<file path="src/rtl/pcomp_position_if.sv">
// Position-compare register/bus bundle.
//   enable_i  : run gate (rising edge starts a run, low aborts)
//   inp_i     : signed 32-bit position from the adder
//   START, WIDTH, STEP, PULSES, PRE_START, DIR : run configuration
//   out_o     : compare pulse
//   active_o  : run in progress
//   health_o  : 0 ok, 1 position jumped a whole pulse, 2 invalid config
// master drives the inputs and observes the outputs; slave is the compare stage.
interface pcomp_position_if;
  logic               enable_i;
  logic signed [31:0] inp_i;
  logic signed [31:0] START;
  logic        [31:0] WIDTH;
  logic        [31:0] STEP;
  logic        [31:0] PULSES;
  logic        [31:0] PRE_START;
  logic               DIR;
  logic               out_o;
  logic               active_o;
  logic        [1:0]  health_o;

  modport master (
    output enable_i, inp_i, START, WIDTH, STEP, PULSES, PRE_START, DIR,
    input  out_o, active_o, health_o
  );

  modport slave (
    input  enable_i, inp_i, START, WIDTH, STEP, PULSES, PRE_START, DIR,
    output out_o, active_o, health_o
  );
endinterface

</file>
<file path="src/rtl/pcomp_position.sv">
// Position compare stage: emits PULSES pulses of WIDTH position units starting
// at START, START+STEP, ... as the position travels in direction DIR.
//   clk_i   : system clock
//   reset_i : synchronous active-high reset
//   bus     : pcomp_position_if.slave (config, position in, out/active/health)
// All outputs are registered (one cycle after the deciding position sample).
module pcomp_position (
  input logic             clk_i,
  input logic             reset_i,
  pcomp_position_if.slave bus
);

  typedef enum logic [1:0] {IDLE, ARM, WAIT_RISE, WAIT_FALL} state_t;

  state_t state, state_d;

  logic               en_prev;
  logic signed [33:0] start_q;
  logic        [31:0] width_q, step_q, pulses_q, pre_q;
  logic               dir_q;
  logic signed [33:0] t_q, t_d;      // current pulse start target
  logic        [31:0] n_q, n_d;      // pulses completed this run
  logic               out_q, out_d;
  logic               act_q, act_d;
  logic        [1:0]  health_q, health_d;
  logic               load;

  // 34-bit signed working copies; 34 bits covers START +/- a full 32-bit
  // unsigned distance without wrapping.
  logic signed [33:0] pos, width_s, step_s, pre_s, far_t, next_t;
  logic               rise, cfg_bad, hit_t, hit_far, arm_ok;
  logic        [31:0] n_inc;

  assign pos     = {{2{bus.inp_i[31]}}, bus.inp_i};
  assign width_s = {2'b00, width_q};
  assign step_s  = {2'b00, step_q};
  assign pre_s   = {2'b00, pre_q};

  // Trailing edge of the current pulse and the next pulse start.
  assign far_t  = dir_q ? t_q - width_s : t_q + width_s;
  assign next_t = dir_q ? t_q - step_s  : t_q + step_s;

  assign hit_t   = dir_q ? (pos <= t_q)   : (pos >= t_q);
  assign hit_far = dir_q ? (pos <= far_t) : (pos >= far_t);
  assign arm_ok  = dir_q ? (pos >= start_q + pre_s) : (pos <= start_q - pre_s);

  assign rise    = bus.enable_i & ~en_prev;
  // Pulses must not overlap unless only one is requested.
  assign cfg_bad = (bus.WIDTH == 32'd0) ||
                   ((bus.PULSES != 32'd1) && (bus.STEP <= bus.WIDTH));
  assign n_inc   = n_q + 32'd1;

  always_comb begin
    state_d  = state;
    out_d    = out_q;
    act_d    = act_q;
    health_d = health_q;
    t_d      = t_q;
    n_d      = n_q;
    load     = 1'b0;
    if (state == IDLE) begin
      if (rise) begin
        if (cfg_bad) begin
          health_d = 2'd2;
        end else begin
          health_d = 2'd0;
          act_d    = 1'b1;
          n_d      = 32'd0;
          t_d      = {{2{bus.START[31]}}, bus.START};
          load     = 1'b1;
          state_d  = ARM;
        end
      end
    end else if (!bus.enable_i) begin
      // Abort keeps the health code.
      out_d   = 1'b0;
      act_d   = 1'b0;
      state_d = IDLE;
    end else begin
      case (state)
        ARM: if (arm_ok) state_d = WAIT_RISE;
        WAIT_RISE: begin
          // Leading and trailing edge crossed in one sample: pulse skipped.
          if (hit_far) begin
            health_d = 2'd1;
            out_d    = 1'b0;
            act_d    = 1'b0;
            state_d  = IDLE;
          end else if (hit_t) begin
            out_d   = 1'b1;
            state_d = WAIT_FALL;
          end
        end
        WAIT_FALL: begin
          if (hit_far) begin
            out_d = 1'b0;
            n_d   = n_inc;
            if (pulses_q != 32'd0 && n_inc == pulses_q) begin
              act_d    = 1'b0;
              health_d = 2'd0;
              state_d  = IDLE;
            end else begin
              t_d     = next_t;
              state_d = WAIT_RISE;
            end
          end
        end
        default: state_d = IDLE;
      endcase
    end
  end

  always_ff @(posedge clk_i) begin
    if (reset_i) begin
      state    <= IDLE;
      out_q    <= 1'b0;
      act_q    <= 1'b0;
      health_q <= 2'd0;
      n_q      <= 32'd0;
      t_q      <= '0;
      start_q  <= '0;
      width_q  <= '0;
      step_q   <= '0;
      pulses_q <= '0;
      pre_q    <= '0;
      dir_q    <= 1'b0;
    end else begin
      state    <= state_d;
      out_q    <= out_d;
      act_q    <= act_d;
      health_q <= health_d;
      n_q      <= n_d;
      t_q      <= t_d;
      if (load) begin
        start_q  <= {{2{bus.START[31]}}, bus.START};
        width_q  <= bus.WIDTH;
        step_q   <= bus.STEP;
        pulses_q <= bus.PULSES;
        pre_q    <= bus.PRE_START;
        dir_q    <= bus.DIR;
      end
    end
  end

  // Edge detector tracks the raw enable sample, reset or not.
  always_ff @(posedge clk_i) en_prev <= bus.enable_i;

  assign bus.out_o    = out_q;
  assign bus.active_o = act_q;
  assign bus.health_o = health_q;

endmodule

</file>
<file path="src/flat_wrapper.sv">
// flat-port wrapper written by rule: the top's interface ports become plain ports
module pcomp_position_flat 
  (clk_i, reset_i, bus_enable_i, bus_inp_i, bus_START, bus_WIDTH, bus_STEP, bus_PULSES, bus_PRE_START, bus_DIR, bus_out_o, bus_active_o, bus_health_o);
  pcomp_position_if bus_i ();
  input logic clk_i;
  input logic reset_i;
  input wire logic [$bits(bus_i.enable_i)-1:0] bus_enable_i;
  input wire logic [$bits(bus_i.inp_i)-1:0] bus_inp_i;
  input wire logic [$bits(bus_i.START)-1:0] bus_START;
  input wire logic [$bits(bus_i.WIDTH)-1:0] bus_WIDTH;
  input wire logic [$bits(bus_i.STEP)-1:0] bus_STEP;
  input wire logic [$bits(bus_i.PULSES)-1:0] bus_PULSES;
  input wire logic [$bits(bus_i.PRE_START)-1:0] bus_PRE_START;
  input wire logic [$bits(bus_i.DIR)-1:0] bus_DIR;
  output wire logic [$bits(bus_i.out_o)-1:0] bus_out_o;
  output wire logic [$bits(bus_i.active_o)-1:0] bus_active_o;
  output wire logic [$bits(bus_i.health_o)-1:0] bus_health_o;
  assign bus_i.enable_i = bus_enable_i;
  assign bus_i.inp_i = bus_inp_i;
  assign bus_i.START = bus_START;
  assign bus_i.WIDTH = bus_WIDTH;
  assign bus_i.STEP = bus_STEP;
  assign bus_i.PULSES = bus_PULSES;
  assign bus_i.PRE_START = bus_PRE_START;
  assign bus_i.DIR = bus_DIR;
  assign bus_out_o = bus_i.out_o;
  assign bus_active_o = bus_i.active_o;
  assign bus_health_o = bus_i.health_o;
  pcomp_position u_core (.clk_i(clk_i), .reset_i(reset_i), .bus(bus_i));
endmodule
</file>
<file path="config.mk">
export PLATFORM = ihp-sg13g2
export DESIGN_NAME = pcomp_position_flat
export DESIGN_NICKNAME = d
export VERILOG_FILES = /design/src/rtl/pcomp_position_if.sv /design/src/rtl/pcomp_position.sv /design/src/flat_wrapper.sv
export SDC_FILE = /design/constraint.sdc
export NUM_CORES = 1
export LEC_CHECK = 0
export ABC_AREA = 1
export BUFFER_PORTS_ARGS = -buffer_cell sg13g2_buf_2
export CORE_MARGIN = 35
export CORE_UTILIZATION = 60
export DETAILED_ROUTE_END_ITERATION = 7
export MAX_ROUTING_LAYER = Metal4
export PLACE_DENSITY = 0.87
export SYNTH_ARGS = -nofsm -noshare
export SYNTH_HDL_FRONTEND = slang
export SYNTH_SLANG_ARGS = --single-unit
</file>
<file path="constraint.sdc">
create_clock -name clk_i -period 5.5 [get_ports clk_i]
set_input_delay 0.55 -clock clk_i [delete_from_list [all_inputs] [get_ports clk_i]]
set_output_delay 0.55 -clock clk_i [all_outputs]
set_load 0.02 [all_outputs]
</file>
**After elaboration in Yosys (flattened, before gate mapping)**

Cells that the tools add are included.
W data, S select, Z words.

- Bits in registers: 234
- Output and inout bits: 4

- Add/subtract/negate cells: 7
- $lt $le $gt $ge: 7
- Equality and inequality tests: 20
- Multiplexer cells: 51
- Bitwise logic cells: 3
- Reductions and logical operators: 16

Operators with widths:

| kind | number |
|---|---|
| $mux W34 | 9 |
| $mux W32 | 6 |
| $ge A32 B34 Y1 | 3 |
| $le A32 B34 Y1 | 3 |
| $add A34 B33 Y34 | 2 |
| $sub A34 B33 Y34 | 2 |
| $add A32 B33 Y34 | 1 |
| $sub A32 B33 Y34 | 1 |
| $add A32 B1 Y32 const B | 1 |
| $eq A32 B32 Y1 | 1 |
| $le A32 B32 Y1 | 1 |
| $logic_not A32 Y1 | 1 |
| $mux W2 | 16 |
| $ne A32 B1 Y1 const B | 1 |
| $reduce_bool A32 Y1 | 1 |
| $ne A4 B2 Y1 const B | 5 |
| $reduce_and A6 Y1 | 3 |
| $mux W1 | 16 |
| $ne A3 B1 Y1 const B | 4 |
| $reduce_and A5 Y1 | 2 |
| $pmux W2 S3 | 1 |
| $reduce_bool A2 Y1 | 3 |
| $ne A5 B2 Y1 const B | 1 |
| $eq A2 B2 Y1 const B | 2 |
| other kinds (14) | 18 |

**Logic depth before layout (Yosys ltp)**

- Word-level depth: 8
- Mapped depth: 67
- Depth with buffers taken out: 66

**Worst setup path after synthesis**

No wires, ideal clock.

- Kind: register to register
- Start: reg u_core.n_q[0]
- End: reg u_core.t_q[1]
- Library setup time: 0.119 ns
- Arrival time: 3.836 ns
- Setup slack: 1.545 ns
- Stages on the path, launching flop included: 68
- Path buffers: 3
- Period minus slack after synthesis: 3.955 ns
- Path through: dfrbpq_1 > buf_8 > nand2_2 > nor2_2 > inv_1 > nor2_2 > inv_1 > nor2_2 > inv_2 > nor2_2 > inv_1 > nor2_2 > inv_2 > nor2_2 > inv_1 > nor2_2 > inv_2 > nor2_2 > [32 not listed] > inv_1 > nor2_2 > inv_2 > nor2_2 > inv_2 > nor3_2 > nand2b_1 > xnor2_1 > o21ai_1 > a21oi_1 > o21ai_1 > nor2b_2 > nand2_1 > nor2b_2 > buf_8 > buf_16 > o21ai_1 > nor2b_2

- Cells in the longest elaborated chain, start to end: 5

RTL lines:

| what | RTL line | text |
|---|---|---|
| start, declared | pcomp_position.sv:22 | `logic [31:0] n_q, n_d;` |
| start signal, assigned | pcomp_position.sv:132 | `n_q <= n_d;` |
| $add A32 B1 Y32 | pcomp_position.sv:51 | `assign n_inc = n_q + 32'd1;` |
| $eq A32 B32 Y1 | pcomp_position.sv:98 | `if (pulses_q != 32'd0 && n_inc == pulses_q) begin` |
| $logic_and A1 B1 Y1 | pcomp_position.sv:98 |  |
| $ne A2 B1 Y1 (no source line) | - |  |
| $reduce_and A6 Y1 (no source line) | - |  |
| end signal, assigned | pcomp_position.sv:133 | `t_q <= t_d;` |
| end, declared | pcomp_position.sv:21 | `logic signed [33:0] t_q, t_d;` |

Every way passes these cells.
A chain may end at the register's enable or synchronous reset.

**Worst setup path in the final report**

- Start: reg u_core.n_q[0]
- End: reg u_core.t_q[32]

Same word-level chain as after synthesis.

==> summary.md <==
| Metric | Value |
|---|---|
| Endpoints failing hold | `0` |
| Die Outline Area | `about 110000 um2` |
| Cell depth of the worst min-delay path | `2` |
| Min Hold Slack | `approximately 0.29 ns` |
| Setup repair after global routing missed its margin | `false` |
| Clk root buf | `sg13g2_buf_8` |
| ANT cells | `0` |
| Sequential fraction of the synthesis area | `29.47%` |
| Initial standard-cell utilization of the core | `between 60% and 70%` |
| Post-synthesis area per instance | `roughly 12 um2` |
| Vias in the first global route | `approximately 21k` |
| Number of ports placed on the die boundary | `200` |
| Number of buffers inserted to repair setup after CTS | `0` |
| Post-Route Setup TNS | `0 ns` |
| Clock sink count | `between 200 and 250` |
| Worst stage delay on the critical path | `around 0.30 ns` |
| Category of the worst setup path capture point | `flip-flop` |
| Global-route wire length before repair | `132800 um` |
| Slowest cell on crit path | `sg13g2_nor2b_2` |
| Area of the multi-input gates | `22320 um2` |
| Gp weighted congestion | `slightly below 0.7` |
| Port Buffers | `around 200` |
| Largest voltage drop on the vdd net | `~6.7 mV` |
| Clock network latency to the later pin of the worst-skew pair | `roughly 0.30 ns` |
| Floorplan row count | `66` |
| Share of layout cells above drive strength 1 | `a little under an eighth` |
| Count of H-tree levels built during CTS | `3` |
| Reg clk slew, reported paths | `0.03 ns` |
| Commonest non-fill, non-tap cell in the layout | `sg13g2_nand2_1` |
| Endpoint, Worst Hold | `u_core.bus.out_o` |
| Maximum number of pins on one net before global-route repair | `9` |
| Number of buffers created by CTS | `39` |
| Peak clock frequency supported by timing | `~0.2 GHz` |
| Worst-case headroom to the max-slew limit | `around four fifths` |
| PD cells | `~190 nW/um2` |
| Area inside the core boundary | `approximately 63000 um2` |
| Overall Global Routing Usage | `between 10% and 20%` |
| Count of hold buffers inserted by post-cts repair | `0` |
| Largest clock skew in the final design | `just under 0.01 ns` |
| Number of nets still failing antenna checks after routing | `0` |
| Slack of the worst reg-to-reg path | `roughly 0.60 ns` |
| Cell variety after synth | `39` |
| Final setup violation count | `0` |
| Die X-Extent | `about 320 um` |
| Total wire length | `86160 um` |
| Initial DRT Pass Iterations | `7` |
| HP Class | `flip-flop to flip-flop` |
| Static power due to leakage | `roughly 1500 nW` |
| TritonCTS clock tree | `done` |
| Detailed-route DRC error count | `0` |
| Critical R2R Capture | `u_core.t_q[32]` |
| Kind of critical path | `flip-flop to flip-flop` |
| R2R depth | `65` |
| Main synth FF type | `sg13g2_dfrbpq_1` |
| Layout Area Growth over Synthesis | `10.38%` |
| Max-cap violation count | `0` |
| Result of the run | `finished clean` |
| Leading cell types in the layout, fill and taps excluded | `sg13g2_nand2_1, sg13g2_inv_1, sg13g2_nor2_1` |
| Die Y | `around 320 um` |
| Required time at the worst-slack endpoint | `approximately 5.7 ns` |
| Cell Area, Synth | `38900 um2` |
| Max Buffers Root-to-Sink | `3` |
| Number of DRC violations after detailed-routing iteration 0 | `about 1.1k` |
| Post-synthesis register bit count | `~230` |
| Worst R2R Start | `u_core.n_q[0]` |
| Count of fill cells added during filler insertion | `3424` |
| Dominant cell type by count on the critical path | `sg13g2_nor2_2` |
| Estimated wirelength of the detail-placed design | `about 73000 um` |
| Average wire per cell in the routed design | `22.57 um` |
| Global route total overflow | `0` |
| Share of the clock period used by the worst path after layout | `89.03%` |
| Total vias in the final route | `21.89k` |
| Post-Syn Instances | `3372` |
| Slew of the pin with the lowest slew margin | `about 0.54 ns` |
| Crit path max fanout | `8` |
| Register Area | `roughly 11000 um2` |
| Final number of max-transition violations | `0` |
| Number of warnings reported in the yosys synthesis log | `1` |
| Critical path startpoint category | `flip-flop` |
| Final net count | `between 4k and 5k` |
| Number of max-fanout violations in the final report | `0` |
| Min-delay src | `u_core.bus.out_o` |
| Total of cells resized after clock tree synthesis | `0` |
| Post-layout min period | `~4.9 ns` |
| Arrival time at the worst endpoint | `between 5 and 6 ns` |
| Tap cells | `0` |
| Number of antenna violations at the first check in global routing | `0` |
| Via density per instance | `5.734` |
## cell families (layout without fill, tap and decap cells)
kind of cell / Yosys count / after routing / share of synthesized area [%]
buffers and inverters: 693 / 906 / 13.13
DFF: 234 / 234 / 29.47
other: 1 / 234 / 0.01866
and+or+nand+nor: 1560 / 1560 / 33.79
xor gates and xnor gates: 187 / 187 / 6.979
AOI/OAI and AO/OA: 697 / 697 / 16.61
## worst max-delay path by stage
| stage | start | to | cells past startpoint |
|---|---|---|---|
| floorplan | u_core.n_q[0] | u_core.t_q[1] | 67 |
| global placement | u_core.width_q[0] | u_core.n_q[30] | 48 |
| detailed placement | u_core.n_q[0] | u_core.t_q[32] | 65 |
| CTS | u_core.n_q[0] | u_core.t_q[32] | 65 |
| global route | u_core.width_q[0] | u_core.n_q[30] | 48 |
| finish | u_core.n_q[0] | u_core.t_q[32] | 65 |
## cells in the mapped netlist (25+ instances only)
cell type / count / share of area, %
sg13g2_a22oi_1: 44 / 1.2
sg13g2_nor2_2: 49 / 1.4
sg13g2_a21oi_1: 365 / 8.5
sg13g2_inv_1: 498 / 7.0
sg13g2_xnor2_1: 169 / 6.3
sg13g2_nor3_1: 55 / 1.3
sg13g2_buf_1: 99 / 1.8
sg13g2_nor2_1: 407 / 7.6
sg13g2_nand3_1: 133 / 3.1
sg13g2_inv_2: 32 / 0.60
sg13g2_dfrbpq_1: 234 / 29
sg13g2_nand4_1: 33 / 0.92
sg13g2_nor2b_2: 25 / 0.82
sg13g2_nand2b_1: 81 / 1.9
sg13g2_nor2b_1: 56 / 1.3
sg13g2_nand2_2: 70 / 2.0
sg13g2_buf_8: 39 / 2.4
sg13g2_nor3_2: 25 / 1.0
sg13g2_nand2_1: 545 / 10
sg13g2_o21ai_1: 275 / 6.4
sg13g2_nor4_1: 33 / 0.92
## metal layers
| metal | GRT usage (%) | vias to the layer above | routed length (um) |
|---|---|---|---|
| Metal1 | - | 11510 | - |
| Metal2 | 25.89 | 9601 | 44410 |
| Metal3 | 15.66 | 778 | 35850 |
| Metal4 | 0.7140 | 0 | 5901 |
| Metal5 | - | - | 0 |
## power by group
part / switching (mW) / internal (mW)
clock: 0.530 / 0.990
sequential: 0.129 / 2.67
combinational: 2.29 / 1.42
## registers in the layout, indices dropped and copies added, names as in the netlist
signal and cells:
u_core.pre_q 32, u_core.n_q 32, u_core.bus.health_o 2, u_core.pulses_q 32, u_core.bus.active_o 1, u_core.width_q 32
u_core.dir_q 1, u_core.en_prev 1, u_core.bus.out_o 1, u_core.step_q 32, u_core.state 2, u_core.t_q 34
u_core.start_q 32
## critical path: cells and delay by family, from the launching register on
kind / cells / cell delay [ns]
buffers and inverters: 29 / 1.65
AOI/OAI and AO/OA: 1 / 0.12
DFF: 1 / 0.24
and+or+nand+nor: 34 / 2.68
xor gates and xnor gates: 1 / 0.14
## per-stage QoR
stage               utilization, %  cells  power [mW]  worst slack [ns]  instance area, um2
floorplan                        -   3605       5.878             1.545               40590
CTS                          67.65   3818       7.976            0.6287               42930
detailed placement           64.95   3776       6.436            0.6816               41230
global placement             64.95   3776       6.347            0.8373               41230
finish                       67.65   3818       8.022            0.6033               42930
global route                 67.65   3818       8.548           0.07087               42930
## final cells by class
cell class | count | area share [%]
Inverter | 534 | 6.956
Multi-Input combinational cell | 2444 | 51.98
Clock buffer | 42 | 3.981
Tie cell | 234 | 3.956
Timing Repair Buffer | 330 | 6.424
Sequential cell | 234 | 26.70
(Power assumes the default switching activity.)
